$ cat src/rtl/audio_scheduler_pkg.sv
// audio_pkg: shared constants, state encoding and chord-root helper for the audio scheduler
package audio_pkg;
  localparam logic [4:0] SILENT_ID = 5'd31;
  localparam int MAX_ID = 23;
  localparam logic [4:0] PROG_OFFSET [0:3] = '{5'd0, 5'd5, 5'd7, 5'd0};
  typedef enum logic [2:0] {IDLE, TONE, TONE_GAP, CHORD, CHORD_GAP} state_t;
  // Root of the chord at a progression step, folded down an octave when it leaves the legal id range.
  function automatic logic [4:0] chord_root(input logic [4:0] key, input logic [1:0] step);
    logic [5:0] sum;
    sum = {1'b0, key} + {1'b0, PROG_OFFSET[step]};
    chord_root = (key > 5'(MAX_ID)) ? SILENT_ID : (sum > 6'(MAX_ID)) ? 5'(sum - 6'd12) : sum[4:0];
  endfunction
endpackage

$ cat src/rtl/audio_scheduler_if.sv
// audio_scheduler_if: tone request, progression control and audio-side outputs of the scheduler
interface audio_scheduler_if;
  logic       tone_valid;
  logic       tone_ready;
  logic [4:0] tone_id1;
  logic [4:0] tone_id2;
  logic [1:0] tone_dur;
  logic       music_en;
  logic [4:0] key;
  logic [4:0] freq_id1;
  logic [4:0] freq_id2;
  logic       new_f;
  logic       music;
  logic [1:0] step;
  logic       busy;
  modport master (
    output tone_valid, tone_id1, tone_id2, tone_dur, music_en, key,
    input  tone_ready, freq_id1, freq_id2, new_f, music, step, busy
  );
  modport slave (
    input  tone_valid, tone_id1, tone_id2, tone_dur, music_en, key,
    output tone_ready, freq_id1, freq_id2, new_f, music, step, busy
  );
endinterface

$ cat src/rtl/audio_scheduler_tone_fifo.sv
// tone_fifo: small synchronous FIFO buffering game tone requests
module tone_fifo #(
  parameter int W   = 12,
  parameter int LOG = 2
) (
  input  logic         clock,
  input  logic         reset,
  input  logic         push_i,
  input  logic         pop_i,
  input  logic [W-1:0] data_i,
  output logic [W-1:0] data_o,
  output logic         full_o,
  output logic         empty_o
);
  localparam int DEPTH = 1 << LOG;
  logic [W-1:0]   mem_q [DEPTH];
  logic [LOG-1:0] wp_q, rp_q;
  logic [LOG:0]   cnt_q;
  logic           push_ok, pop_ok;
  assign full_o  = cnt_q == (LOG+1)'(DEPTH);
  assign empty_o = cnt_q == '0;
  assign push_ok = push_i && !full_o;
  assign pop_ok  = pop_i && !empty_o;
  assign data_o  = mem_q[rp_q];
  // Pointers and occupancy; a simultaneous push and pop leaves the count unchanged.
  always_ff @(posedge clock) begin
    if (!reset) begin
      wp_q  <= '0;
      rp_q  <= '0;
      cnt_q <= '0;
    end else begin
      if (push_ok) wp_q <= wp_q + 1'b1;
      if (pop_ok) rp_q <= rp_q + 1'b1;
      cnt_q <= cnt_q + (LOG+1)'(push_ok) - (LOG+1)'(pop_ok);
    end
  end
  // Storage needs no reset; only slots behind the write pointer are ever read.
  always_ff @(posedge clock) begin
    if (push_ok) mem_q[wp_q] <= data_i;
  end
endmodule

$ cat src/rtl/audio_scheduler.sv
// audio_scheduler: shares the audio datapath between queued game tones and a I-IV-V-I chord loop
module audio_scheduler
  import audio_pkg::*;
#(
  parameter int NOTE_LENGTH = 20,
  parameter int SIL_LENGTH  = 17,
  parameter int FIFO_LOG    = 2
) (
  input logic               clock,
  input logic               reset,
  audio_scheduler_if.slave  bus
);
  localparam int CW = ((NOTE_LENGTH + 3) > (SIL_LENGTH + 1)) ? (NOTE_LENGTH + 3) : (SIL_LENGTH + 1);
  state_t        state_q, state_d;
  logic [CW-1:0] cnt_q, cnt_d;
  logic [4:0]    f1_q, f1_d, f2_q, f2_d;
  logic          newf_q, newf_d, music_q, music_d;
  logic [1:0]    step_q, step_d;
  logic [11:0]   head;
  logic          full, empty, push, pop, abort;
  assign bus.tone_ready = reset && !full;
  assign push           = bus.tone_valid && bus.tone_ready;
  assign abort          = !bus.music_en && (state_q == CHORD || state_q == CHORD_GAP);
  assign bus.freq_id1   = f1_q;
  assign bus.freq_id2   = f2_q;
  assign bus.new_f      = newf_q;
  assign bus.music      = music_q;
  assign bus.step       = step_q;
  assign bus.busy       = state_q != IDLE;
  tone_fifo #(.W(12), .LOG(FIFO_LOG)) u_fifo (
    .clock   (clock),
    .reset   (reset),
    .push_i  (push),
    .pop_i   (pop),
    .data_i  ({bus.tone_id1, bus.tone_id2, bus.tone_dur}),
    .data_o  (head),
    .full_o  (full),
    .empty_o (empty)
  );
  // Next state: tones beat chords in IDLE; a disabled progression aborts a chord even at gap expiry.
  always_comb begin
    state_d = state_q;
    cnt_d   = cnt_q;
    f1_d    = f1_q;
    f2_d    = f2_q;
    newf_d  = 1'b0;
    music_d = music_q;
    step_d  = step_q;
    pop     = 1'b0;
    if (abort) begin
      f1_d    = SILENT_ID;
      f2_d    = SILENT_ID;
      music_d = 1'b0;
      newf_d  = 1'b1;
      step_d  = 2'd0;
      state_d = IDLE;
    end else begin
      case (state_q)
        IDLE: begin
          if (!empty) begin
            pop          = 1'b1;
            {f1_d, f2_d} = head[11:2];
            music_d      = 1'b0;
            newf_d       = 1'b1;
            cnt_d        = CW'(head[1:0] + 3'd1) << NOTE_LENGTH;
            state_d      = TONE;
          end else if (bus.music_en) begin
            f1_d    = chord_root(bus.key, step_q);
            f2_d    = SILENT_ID;
            music_d = 1'b1;
            newf_d  = 1'b1;
            cnt_d   = CW'(1) << NOTE_LENGTH;
            state_d = CHORD;
          end
        end
        TONE, CHORD: begin
          if (cnt_q == CW'(1)) begin
            f1_d    = SILENT_ID;
            f2_d    = SILENT_ID;
            newf_d  = 1'b1;
            cnt_d   = CW'(1) << SIL_LENGTH;
            state_d = (state_q == TONE) ? TONE_GAP : CHORD_GAP;
          end else cnt_d = cnt_q - 1'b1;
        end
        default: begin
          if (cnt_q == '0) begin
            state_d = IDLE;
            step_d  = (state_q == CHORD_GAP) ? step_q + 2'd1 : step_q;
            music_d = (state_q == CHORD_GAP) ? 1'b0 : music_q;
          end else cnt_d = cnt_q - 1'b1;
        end
      endcase
    end
  end
  // State and registered audio-side outputs; reset silences everything without a pulse.
  always_ff @(posedge clock) begin
    if (!reset) begin
      state_q <= IDLE;
      cnt_q   <= '0;
      f1_q    <= SILENT_ID;
      f2_q    <= SILENT_ID;
      newf_q  <= 1'b0;
      music_q <= 1'b0;
      step_q  <= 2'd0;
    end else begin
      state_q <= state_d;
      cnt_q   <= cnt_d;
      f1_q    <= f1_d;
      f2_q    <= f2_d;
      newf_q  <= newf_d;
      music_q <= music_d;
      step_q  <= step_d;
    end
  end
endmodule
$ cat src/flat_wrapper.sv
// flat-port wrapper written by rule: the top's interface ports become plain ports
module audio_scheduler_flat import audio_pkg::*;
#(
  parameter int NOTE_LENGTH = 20,
  parameter int SIL_LENGTH  = 17,
  parameter int FIFO_LOG    = 2
)
  (clock, reset, bus_tone_valid, bus_tone_id1, bus_tone_id2, bus_tone_dur, bus_music_en, bus_key, bus_tone_ready, bus_freq_id1, bus_freq_id2, bus_new_f, bus_music, bus_step, bus_busy);
  audio_scheduler_if bus_i ();
  input logic clock;
  input logic reset;
  input wire logic [$bits(bus_i.tone_valid)-1:0] bus_tone_valid;
  input wire logic [$bits(bus_i.tone_id1)-1:0] bus_tone_id1;
  input wire logic [$bits(bus_i.tone_id2)-1:0] bus_tone_id2;
  input wire logic [$bits(bus_i.tone_dur)-1:0] bus_tone_dur;
  input wire logic [$bits(bus_i.music_en)-1:0] bus_music_en;
  input wire logic [$bits(bus_i.key)-1:0] bus_key;
  output wire logic [$bits(bus_i.tone_ready)-1:0] bus_tone_ready;
  output wire logic [$bits(bus_i.freq_id1)-1:0] bus_freq_id1;
  output wire logic [$bits(bus_i.freq_id2)-1:0] bus_freq_id2;
  output wire logic [$bits(bus_i.new_f)-1:0] bus_new_f;
  output wire logic [$bits(bus_i.music)-1:0] bus_music;
  output wire logic [$bits(bus_i.step)-1:0] bus_step;
  output wire logic [$bits(bus_i.busy)-1:0] bus_busy;
  assign bus_i.tone_valid = bus_tone_valid;
  assign bus_i.tone_id1 = bus_tone_id1;
  assign bus_i.tone_id2 = bus_tone_id2;
  assign bus_i.tone_dur = bus_tone_dur;
  assign bus_i.music_en = bus_music_en;
  assign bus_i.key = bus_key;
  assign bus_tone_ready = bus_i.tone_ready;
  assign bus_freq_id1 = bus_i.freq_id1;
  assign bus_freq_id2 = bus_i.freq_id2;
  assign bus_new_f = bus_i.new_f;
  assign bus_music = bus_i.music;
  assign bus_step = bus_i.step;
  assign bus_busy = bus_i.busy;
  audio_scheduler #(.NOTE_LENGTH(NOTE_LENGTH), .SIL_LENGTH(SIL_LENGTH), .FIFO_LOG(FIFO_LOG)) u_core (.clock(clock), .reset(reset), .bus(bus_i));
endmodule
$ cat config.mk
export PLATFORM = ihp-sg13g2
export DESIGN_NAME = audio_scheduler_flat
export DESIGN_NICKNAME = d
export VERILOG_FILES = /design/src/rtl/audio_scheduler_pkg.sv /design/src/rtl/audio_scheduler_if.sv /design/src/rtl/audio_scheduler_tone_fifo.sv /design/src/rtl/audio_scheduler.sv /design/src/flat_wrapper.sv
export SDC_FILE = /design/constraint.sdc
export NUM_CORES = 1
export LEC_CHECK = 0
export BUFFER_PORTS_ARGS = -buffer_cell sg13g2_buf_2
export CAP_MARGIN = 20
export CORE_MARGIN = 24
export CORE_UTILIZATION = 35
export CTS_CLUSTER_SIZE = 8
export DETAILED_ROUTE_END_ITERATION = 8
export PLACE_DENSITY = 0.56
export SLEW_MARGIN = 5
export SYNTH_ARGS = -nofsm -noshare
export SYNTH_HDL_FRONTEND = slang
export SYNTH_SLANG_ARGS = --single-unit
$ cat constraint.sdc
create_clock -name clock -period 1.3 [get_ports clock]
set_input_delay 0.13 -clock clock [delete_from_list [all_inputs] [get_ports clock]]
set_output_delay 0.13 -clock clock [all_outputs]
set_load 0.005 [all_outputs]
Yosys cells after proc, flatten, opt, wreduce, memory -nomap -nowiden:

Memories as Yosys holds them, arrays and structs flattened. A register that Yosys moved wholly into a read port is not among the register bits.
Index checks and enable logic that the tools add are counted.

* memories: 1
* memory bits (writable): 48
* word-level logic and storage cells: 101
* bits in registers: 47
* output and inout port bits: 16
* input port bits: 21

* add/sub/neg operators: 9
* magnitude comparators: 3
* equal/unequal tests: 8
* bitwise operators: 5
* reductions and logical operators: 25
* muxes and demuxes: 40

Memories
* u_core.u_fifo.mem_q: words 4, bits a word 12, rd ports 1, clocked after memory_dff 1, write ports 1, RTL line audio_scheduler_tone_fifo.sv:16 `logic [W-1:0] mem_q [DEPTH];`

Operators with widths (number)
* two-way mux 23 bit: 4
* one-hot mux 23 bit (2 select lines): 1
* two-way mux 5 bit: 9
* == test 23 x 1 -> 1 bit (second input constant): 1
* zero test 23 bit: 1
* subtractor 23 x 1 -> 23 bit (second input constant): 1
* one-hot mux 5 bit (2 select lines): 2
* two-way mux 3 bit: 5
* two-way mux 1 bit: 13
* AND reduction 3 bit: 4
* binary-select mux 5 bit (select 2 bit): 1
* adder 2 x 1 -> 2 bit (second input constant): 3
* adder 5 x 5 -> 6 bit: 1
* == test 3 bit (second input constant): 2
* greater-than comparator 6 x 5 -> 1 bit (second input constant): 1
* zero test 3 bit: 2
* != test 3 bit (second input constant): 2
* one-hot mux 3 bit (2 select lines): 1
* nonzero test 2 bit: 3
* nonzero test 3 bit: 2
* greater-than comparator 5 bit (second input constant): 1
* logical AND 1 bit: 5
* subtractor 5 x 4 -> 5 bit (second input constant): 1
* two-way mux 2 bit: 2
* other kinds (15): 22

Longest topological paths before layout:

Gate-level depths: netlist (run 1).

* word-level depth: 11
* mapped depth: 9
* gate-level depth less buffers: 7

Hierarchy:

From an unflattened synthesis (run 1), not the netlist that was laid out.

* cells, all modules: 506
* area total of the unflattened synthesis: 9407.1 µm²

By module, submodules not included
* tone_fifo: instances 1, cells an instance 177, sequential area each 2792.4 µm², area each 4773.7 µm²
* audio_scheduler: instances 1, cells an instance 329, sequential area each 1959.6 µm², area each 4633.4 µm²

Worst setup path before layout (run 1):

No wires, ideal clock.

* kind: flip-flop to flip-flop
* start point: register u_core.cnt_q[0]
* end point: register u_core.step_q[1], in the netlist u_core.bus.step[1]
* path buffers: 2
* setup slack: -0.074 ns
* library setup time: 0.122 ns
* stages on the path, launching flop included: 9
* arrival: 1.252 ns
* data required time: 1.178 ns
* clock period less this slack: 1.374 ns
* cells stage by stage: dfrbpq_1 -> buf_8 -> nor4_2 -> nand3_1 -> buf_2 -> nor4_2 -> nand2_1 -> xor2_1 -> nor2_1

* cells in the longest elaborated chain, start to end: 2

RTL lines
* start, declared: RTL line audio_scheduler.sv:15 `logic [CW-1:0] cnt_q, cnt_d;`
* start signal, assigned: RTL line audio_scheduler.sv:107 `cnt_q <= cnt_d;`
* zero test 23 bit: RTL line audio_scheduler.sv:86 `if (cnt_q == '0) begin`
* AND reduction 3 bit (no line)
* end signal, assigned: RTL line audio_scheduler.sv:112 `step_q <= step_d;`
* end, declared: RTL line audio_scheduler.sv:18 `logic [1:0] step_q, step_d;`

No other way between the ends.
A chain may end at the register's enable or synchronous reset.

Final worst setup path (run 1):

* start point: register u_core.cnt_q[5]
* end point: register u_core.cnt_q[6]

* cells in the longest elaborated chain, start to end: 3

RTL lines (RTL line)
* subtractor 23 x 1 -> 23 bit (tied with other cells): audio_scheduler.sv:83, audio_scheduler.sv:90
* two-way mux 23 bit (tied with other cells): audio_scheduler.sv:86
* one-hot mux 23 bit (2 select lines) or AND reduction 3 bit (tied branches)

Several ways; a longest one is shown, not always the timed one. The select of a mux whose other input is x is not followed.

==> results.ini, run 1 <==
[sta]
maxSlewHeadroom_pct=87.0
tightest_slew_ns=0.325
fanout_violations=1
finalWorstSetupSlack_ns=-0.122
rsz0062_at_grt=true
finalCritPeriodShare_pct=109
finalSetupViolCount=36
drv_slew=0
fmax_ghz=0.703
hold_viol=0
fin_crit_ns=1.42
hold_slack_ns=0.0471
fin_skew_ns=0.00610

[yosys]
synth.area.mux_share_pct=15.1
synth_simple_gate_area_share_pct=17.5
avgSynthCellArea_sq_um=18.8
synth-seq-area-share_pct=51.9
netlist_area_sq_mm=0.00916
synth_flop_cell=dfrbpq_1
synth_compound_area_share_pct=8.95
synth_top_area_share_pct=51.9
ys_warn_count=1
yosys_register_bits=97
synth_area_leaders=dfrbpq_1 (52%), mux2_1 (10%), mux4_1 (5.0%), nor2_1 (4.2%), o21ai_1 (4.0%)
synthCells=488
synth_top_cell_by_area=dfrbpq_1
synthXorXnorAreaFrac_pct=2.54
synth_comb_area_leader=simple AND/OR/NAND/NOR gates
netlist-cell-type-count=32

[route]
drtAntennaViolNets=0
drtIter0Drc=233
viasPerCell=5.69
avgRoutedWirePerCell_um=24.7
dr_total_vias=4239
drcViolationCount=0
routed_wl_mm=18.4
dr.pass1.iters=4

[global_route]
grt_pass1_wl_mm=28.6
grt_pass1_vias=4344
grt_max_degree=17
antenna_found_initial=1
grtUsageTotal_pct=5.63
overflow=0

[placement]
dp_hpwl_mm=13.9
dp.cells=688
io_buffers=36
gp_congestion=0.468
pre_cts_ws_ns=-0.174

[outcome]
violations=fanout limit, setup timing
status=finished with violations

[floorplan]
pin_count=37
dieArea_sq_mm=0.0440
coreArea_sq_mm=0.0256
taps=0
die_height_um=210
std_cell_rows=42
dieWidth_um=210
start_util_pct=35.8

[power_and_ir_drop]
power_density_mw_per_mm2=1120
p_leak_nw=904
peakVddDrop_uv=12400

[hold_path]
holdPathStages=2
hold_end=u_core.u_fifo.mem_q[0][4]
hp-class=input pin to flop
hold_path.startpoint=bus_tone_id2[2]

[worst_setup_path]
cpMaxStageDelayCell=nor4_2
crit_fanout=4
worst_ep_required_time_ns=1.48
path_cells=nor4_2 -> nand4_1 -> o21ai_1 -> buf_2 -> buf_8 -> nor2_2 -> buf_2 -> and2_1 -> mux2_1
crit_buf_inv=3
reg2reg_from=u_core.cnt_q[5]
cp_top_family=simple AND/OR/NAND/NOR gates
crit_type=flop to flop
setup.worst_path.start=u_core.cnt_q[5]
cp_slowest_stage_delay_ns=0.23
crit_arrival_ns=1.60
timing.rr.end=u_core.cnt_q[6]
reg2regPathDepth=9
endpoint_kind=flop
crit_path_start_kind=flop
cp_common_cell=buf_2
crit_cells=9
regToRegSetupSlack_ns=-0.12

[cells_and_area]
final_common_cell=tiehi
n_antenna_cell=0
final_cell_mix=tiehi (97), dfrbpq_1 (93), buf_1 (87), buf_2 (52), mux2_1 (51)
layoutNonFillerInstCount=745
area_delta_synth_final_pct=33.9
drive_gt1_share_pct=19.9
fin_nets=753

[clocking]
clock_path_buffers=2
htree_levels=4
cts-root-buf=buf_8
clkTransAtPathRegs_ns=0.03
cts_tree=done
numCtsBuffers=17
clk_latency_ns=0.30
clock_sinks=97

[job]
cap_violations=0

[cells by family (layout without fill, tap and decap cells)]
family	after synthesis	in the layout
simple gates	179	179
flops	97	97
compound gates	85	85
mux	63	63
buf+inv	47	208
xor+xnor	16	16
other cells	1	97
[timing repair]
| item | CTS | global route |
|---|---|---|
| endpoints found under the setup margin | 38 | 72 |
| pin swaps | 20 | 27 |
| hold buffers | 0 | 3 |
| resized for setup | 49 | 33 |
| setup buffers | 16 | 11 |
| endpoints found under the hold margin | 0 | 4 |
[cell type report]
cell class | instances | area, sq um
clock inverters | 15 | 81.6
inverters | 12 | 67.1
multi-input cells | 343 | 4280
flip-flops and latches | 97 | 4760
tie cells | 97 | 704
fillers | 1508 | 13300
clock buffers | 17 | 749
repair buffers | 164 | 1620
[synth_stat cells (5+ instances only)]
cell,n
a21o_1,5
a21oi_1,31
a22oi_1,5
and2_1,9
buf_1,24
buf_2,8
dfrbpq_1,97
inv_1,12
mux2_1,51
mux4_1,12
nand2_1,29
nand2b_1,5
nand3_1,14
nand4_1,11
nor2_1,53
nor2b_1,10
nor3_1,25
o21ai_1,40
or2_1,5
xnor2_1,12
[how the worst max path moves through the flow]
stage	to	slack (ns)
2_1_floorplan	u_core.cnt_q[19]	0.0002
3_3_place_gp	u_core.cnt_q[7]	-0.12
3_5_place_dp	u_core.cnt_q[7]	-0.17
4_1_cts	u_core.cnt_q[4]	-0.1
5_1_grt	u_core.cnt_q[4]	-0.21
6_report	u_core.cnt_q[6]	-0.12
[metal layers]
layer / track usage, % / routed length [um] / up-vias
Metal5: 0 / 14 / -
Metal4: 0.0691 / 593 / 2
Metal3: 8.88 / 7730 / 106
Metal2: 14.1 / 10100 / 1910
Metal1: - / - / 2221
[sequential cells by signal (all words and copies together) (netlist names), 2 cells and up, named ones only]
| signal | cells |
|---|---|
| u_core.u_fifo.mem_q | 48 |
| u_core.cnt_q | 23 |
| u_core.bus.freq_id1 | 5 |
| u_core.bus.freq_id2 | 5 |
| u_core.state_q | 3 |
| u_core.u_fifo.cnt_q | 3 |
| u_core.bus.step | 2 |
| u_core.u_fifo.rp_q | 2 |
| u_core.u_fifo.wp_q | 2 |
[report_power, final]
group | internal (mW) | total (mW) | switching [mW]
registers | 5.09 | 5.38 | 0.291
clock network | 1.88 | 2.81 | 0.937
logic | 2.75 | 5.57 | 2.82
total | 9.72 | 13.8 | 4.05
[per-stage QoR]
step	util, %	setup TNS (ns)	total power, mW	cell area (sq um)
floorplan	-	0	8.20	9890
global placement	42.0	-1.74	9.80	10800
detailed placement	42.0	-2.83	9.83	10800
CTS	46.6	-1.83	13.3	11900
global route	47.9	-5.86	14.5	12300
finish	47.9	-2.32	13.8	12300
No activity file was read; power rests on OpenSTA's default activity.
==> inputs of run 2 (changes only) <==
--- a/config.mk
+++ b/config.mk
@@ -7,6 +7,7 @@
 export LEC_CHECK = 0
 export BUFFER_PORTS_ARGS = -buffer_cell sg13g2_buf_2
 export CAP_MARGIN = 20
+export CORE_ASPECT_RATIO = 1.25
 export CORE_MARGIN = 24
 export CORE_UTILIZATION = 35
 export CTS_CLUSTER_SIZE = 8
==> constraint.sdc (replaced) <==
create_clock -name clock -period 1.3 [get_ports clock]
set_input_delay 0.13 -clock clock [delete_from_list [all_inputs] [get_ports clock]]
set_output_delay 0.13 -clock clock [all_outputs]
set_load 0.01 [all_outputs]
==> run 2 against run 1 <==
Net effect: the run still ends with fanout limit, setup timing unresolved; die area rose by 0.22%; sequential power barely moved; utilization fell by 0.81 points; final area fell by 1.5%; worst setup slack improved by 0.068 ns; register-to-register slack improved by 0.07 ns; critical path type unchanged.
==> results.ini, run 2 (same netlist as run 1, synthesis figures left out) <==
[worst_setup_path]
setup.worst_path.start=u_core.cnt_q[14]
crit_arrival_ns=1.53  ; -0.07 ns
crit_type=flop to flop
cp_top_family=simple AND/OR/NAND/NOR gates
cpMaxStageDelayCell=dfrbpq_2
cp_slowest_stage_delay_ns=0.18  ; -0.05 ns
crit_path_start_kind=flop
reg2regPathDepth=10  ; +1
worst_ep_required_time_ns=1.48  ; about the same
crit_buf_inv=4  ; +1
crit_fanout=5  ; +1
path_cells=nor3_2 -> nand4_1 -> buf_2 -> buf_1 -> nor3_2 -> nor2_2 -> buf_2 -> buf_8 -> nor3_2 -> o21ai_1
crit_cells=10  ; +1
critPathCapture=u_core.bus.freq_id1[1]
endpoint_kind=flop
reg2reg_from=u_core.cnt_q[14]
regToRegSetupSlack_ns=-0.05  ; +0.07 ns
cp_common_cell=nor3_2
timing.rr.end=u_core.bus.freq_id1[1]

[global_route]
antenna_found_initial=0  ; -1
grt_pass1_vias=4268  ; -1.7%
grt_max_degree=17  ; unchanged
grt_pass1_wl_mm=27.8  ; -2.6%
grtUsageTotal_pct=5.58  ; -0.042 points
overflow=0  ; unchanged

[sta]
finalWorstSetupSlack_ns=-0.0541  ; +0.0676 ns
finalSetupViolCount=21  ; -42%
hold_slack_ns=0.0465  ; -0.000559 ns
drv_slew=0  ; unchanged
fmax_ghz=0.739  ; +5.0%
fanout_violations=1  ; unchanged
fin_crit_ns=1.35  ; -0.0676 ns
rsz0062_at_grt=true
hold_viol=0  ; unchanged
tightest_slew_ns=0.318  ; -0.00681 ns
finalCritPeriodShare_pct=104  ; -5.2 points
maxSlewHeadroom_pct=87.3  ; +0.27 points
fin_skew_ns=0.0128  ; +0.00670 ns

[cells_and_area]
final_cell_mix=tiehi (97), dfrbpq_1 (88), buf_1 (81), buf_2 (61), mux2_1 (51)
stdcell_area_sq_mm=0.0121  ; -1.5%
largestRegisters=u_core.u_fifo.mem_q x48, u_core.cnt_q x23
largest_reg_flops=48  ; unchanged
final_common_cell=tiehi
n_antenna_cell=0  ; unchanged
area_delta_synth_final_pct=31.9
post-route-util_pct=47.1  ; -0.81 points
drive_gt1_share_pct=20.0  ; +0.16 points
fin_nets=747  ; -0.80%
regMostFlops=u_core.u_fifo.mem_q

[route]
dr.pass1.iters=5  ; +1
drtAntennaViolNets=0  ; unchanged
drtIter0Drc=206  ; -12%
drcViolationCount=0  ; unchanged
routed_wl_mm=17.8  ; -3.2%
avgRoutedWirePerCell_um=24.1  ; -2.4%
viasPerCell=5.61  ; -1.4%
dr_total_vias=4146  ; -2.2%

[power_and_ir_drop]
p_clk_share_pct=21.0  ; +0.6 points
p_leak_nw=923  ; +2.1%
power_density_mw_per_mm2=1100  ; -1.7%
p_comb_share_pct=38.4  ; -2.1 points
p_sw_mw=3.90  ; -3.6%
seqPwrFrac_pct=40.6  ; +1.5 points
p_sw_share_pct=29.2  ; -0.16 points
p_int_mw=9.44  ; -2.9%
peakVddDrop_uv=18000  ; +45%

[floorplan]
pin_count=37  ; unchanged
dieArea_sq_mm=0.0441  ; +0.22%
dieWidth_um=193  ; -8.1%
taps=0  ; unchanged
coreArea_sq_mm=0.0257  ; +0.25%
start_util_pct=35.7  ; -0.088 points
die_height_um=229  ; +9.1%
std_cell_rows=47  ; +12%

[placement]
pre_cts_ws_ns=-0.0707  ; +0.104 ns
place_area_sq_mm=0.0108  ; unchanged
io_buffers=36  ; unchanged
dp_hpwl_mm=13.9  ; about the same
gp_congestion=0.453  ; -3.1%

[clocking]
numCtsBuffers=17  ; unchanged
cts_tree=done
cts-root-buf=buf_8
htree_levels=4  ; unchanged
clock_sinks=97  ; unchanged
clock_path_buffers=2  ; unchanged
clk_latency_ns=0.30  ; about the same
clkTransAtPathRegs_ns=0.03  ; about the same

[hold_path]
hp-class=input pin to flop

[outcome]
violations=fanout limit, setup timing
status=finished with violations

[job]
cap_violations=0  ; unchanged

==> run 2: cell types whose count changed in the layout (fill, tap and decap cells not counted), sizes merged <==
cell         before  now
buf             178  173
dlygate4sd3       3    2
==> run 2: worst min path at each step <==
stage                                   start                   endpoint  cells after the start
floorplan                     bus_tone_dur[0]  u_core.u_fifo.mem_q[0][0]                      1
global placement             u_core.cnt_q[16]           u_core.cnt_q[16]                      2
detailed placement  u_core.u_fifo.mem_q[2][6]  u_core.u_fifo.mem_q[2][6]                      1
CTS                           bus_tone_id2[4]  u_core.u_fifo.mem_q[3][6]                      2
global route                  bus_tone_id1[1]  u_core.u_fifo.mem_q[2][8]                      2
finish                        bus_tone_id2[3]  u_core.u_fifo.mem_q[1][5]                      2
==> run 2: worst reg2reg max path, stage by stage, from the launching register on <==
cell and delay, ns:
dfrbpq_2 0.18, nor3_2 0.11, nand4_1 0.17, buf_2 0.13
buf_1 0.08, nor3_2 0.15, nor2_2 0.08, buf_2 0.09
buf_8 0.08, nor3_2 0.09, o21ai_1 0.07
==> run 2: repair_timing <==
action	in CTS	in global routing
hold buffers	0	2
gates resized for setup	23	46
endpoints found under the hold margin	0	3
pin swaps	11	35
setup buffers	6	15
endpoints found under the setup margin	40	80
==> run 2: per-stage QoR <==
step	setup TNS, ns	cells	total power, mW
finish	-0.491	739	13.3
global route	-3.16	739	14.1
CTS	-0.235	722	12.9
detailed placement	-0.614	684	9.75
global placement	-0.304	684	9.72
floorplan	-0.0529	584	8.22
==> run 2: layout make-up <==
type | instances | area (sq um)
tie | 97 | 704
timing repair buffer | 158 | 1460
clock buffer | 17 | 749
sequential | 97 | 4770
clock inverter | 15 | 81.6
fill | 1490 | 13600
inverter | 12 | 65.3
multi-input combinational | 343 | 4250
==> run 2: metal layers <==
layer	global-route usage, %	routed length, um
Metal5	0	0
Metal4	0	501
Metal3	7.78	6630
Metal2	15.4	10700
==> run 2: power by group through the flow <==
| stage | clock [mW] | combinational, mW | sequential [mW] |
|---|---|---|---|
| 6_report | 2.80 | 5.13 | 5.41 |
| 5_1_grt | 3.00 | 5.60 | 5.48 |
| 4_1_cts | 2.89 | 4.62 | 5.41 |
| 3_5_place_dp | 0 | 4.31 | 5.44 |
| 3_3_place_gp | 0 | 4.30 | 5.42 |
| 2_1_floorplan | 0 | 2.85 | 5.37 |
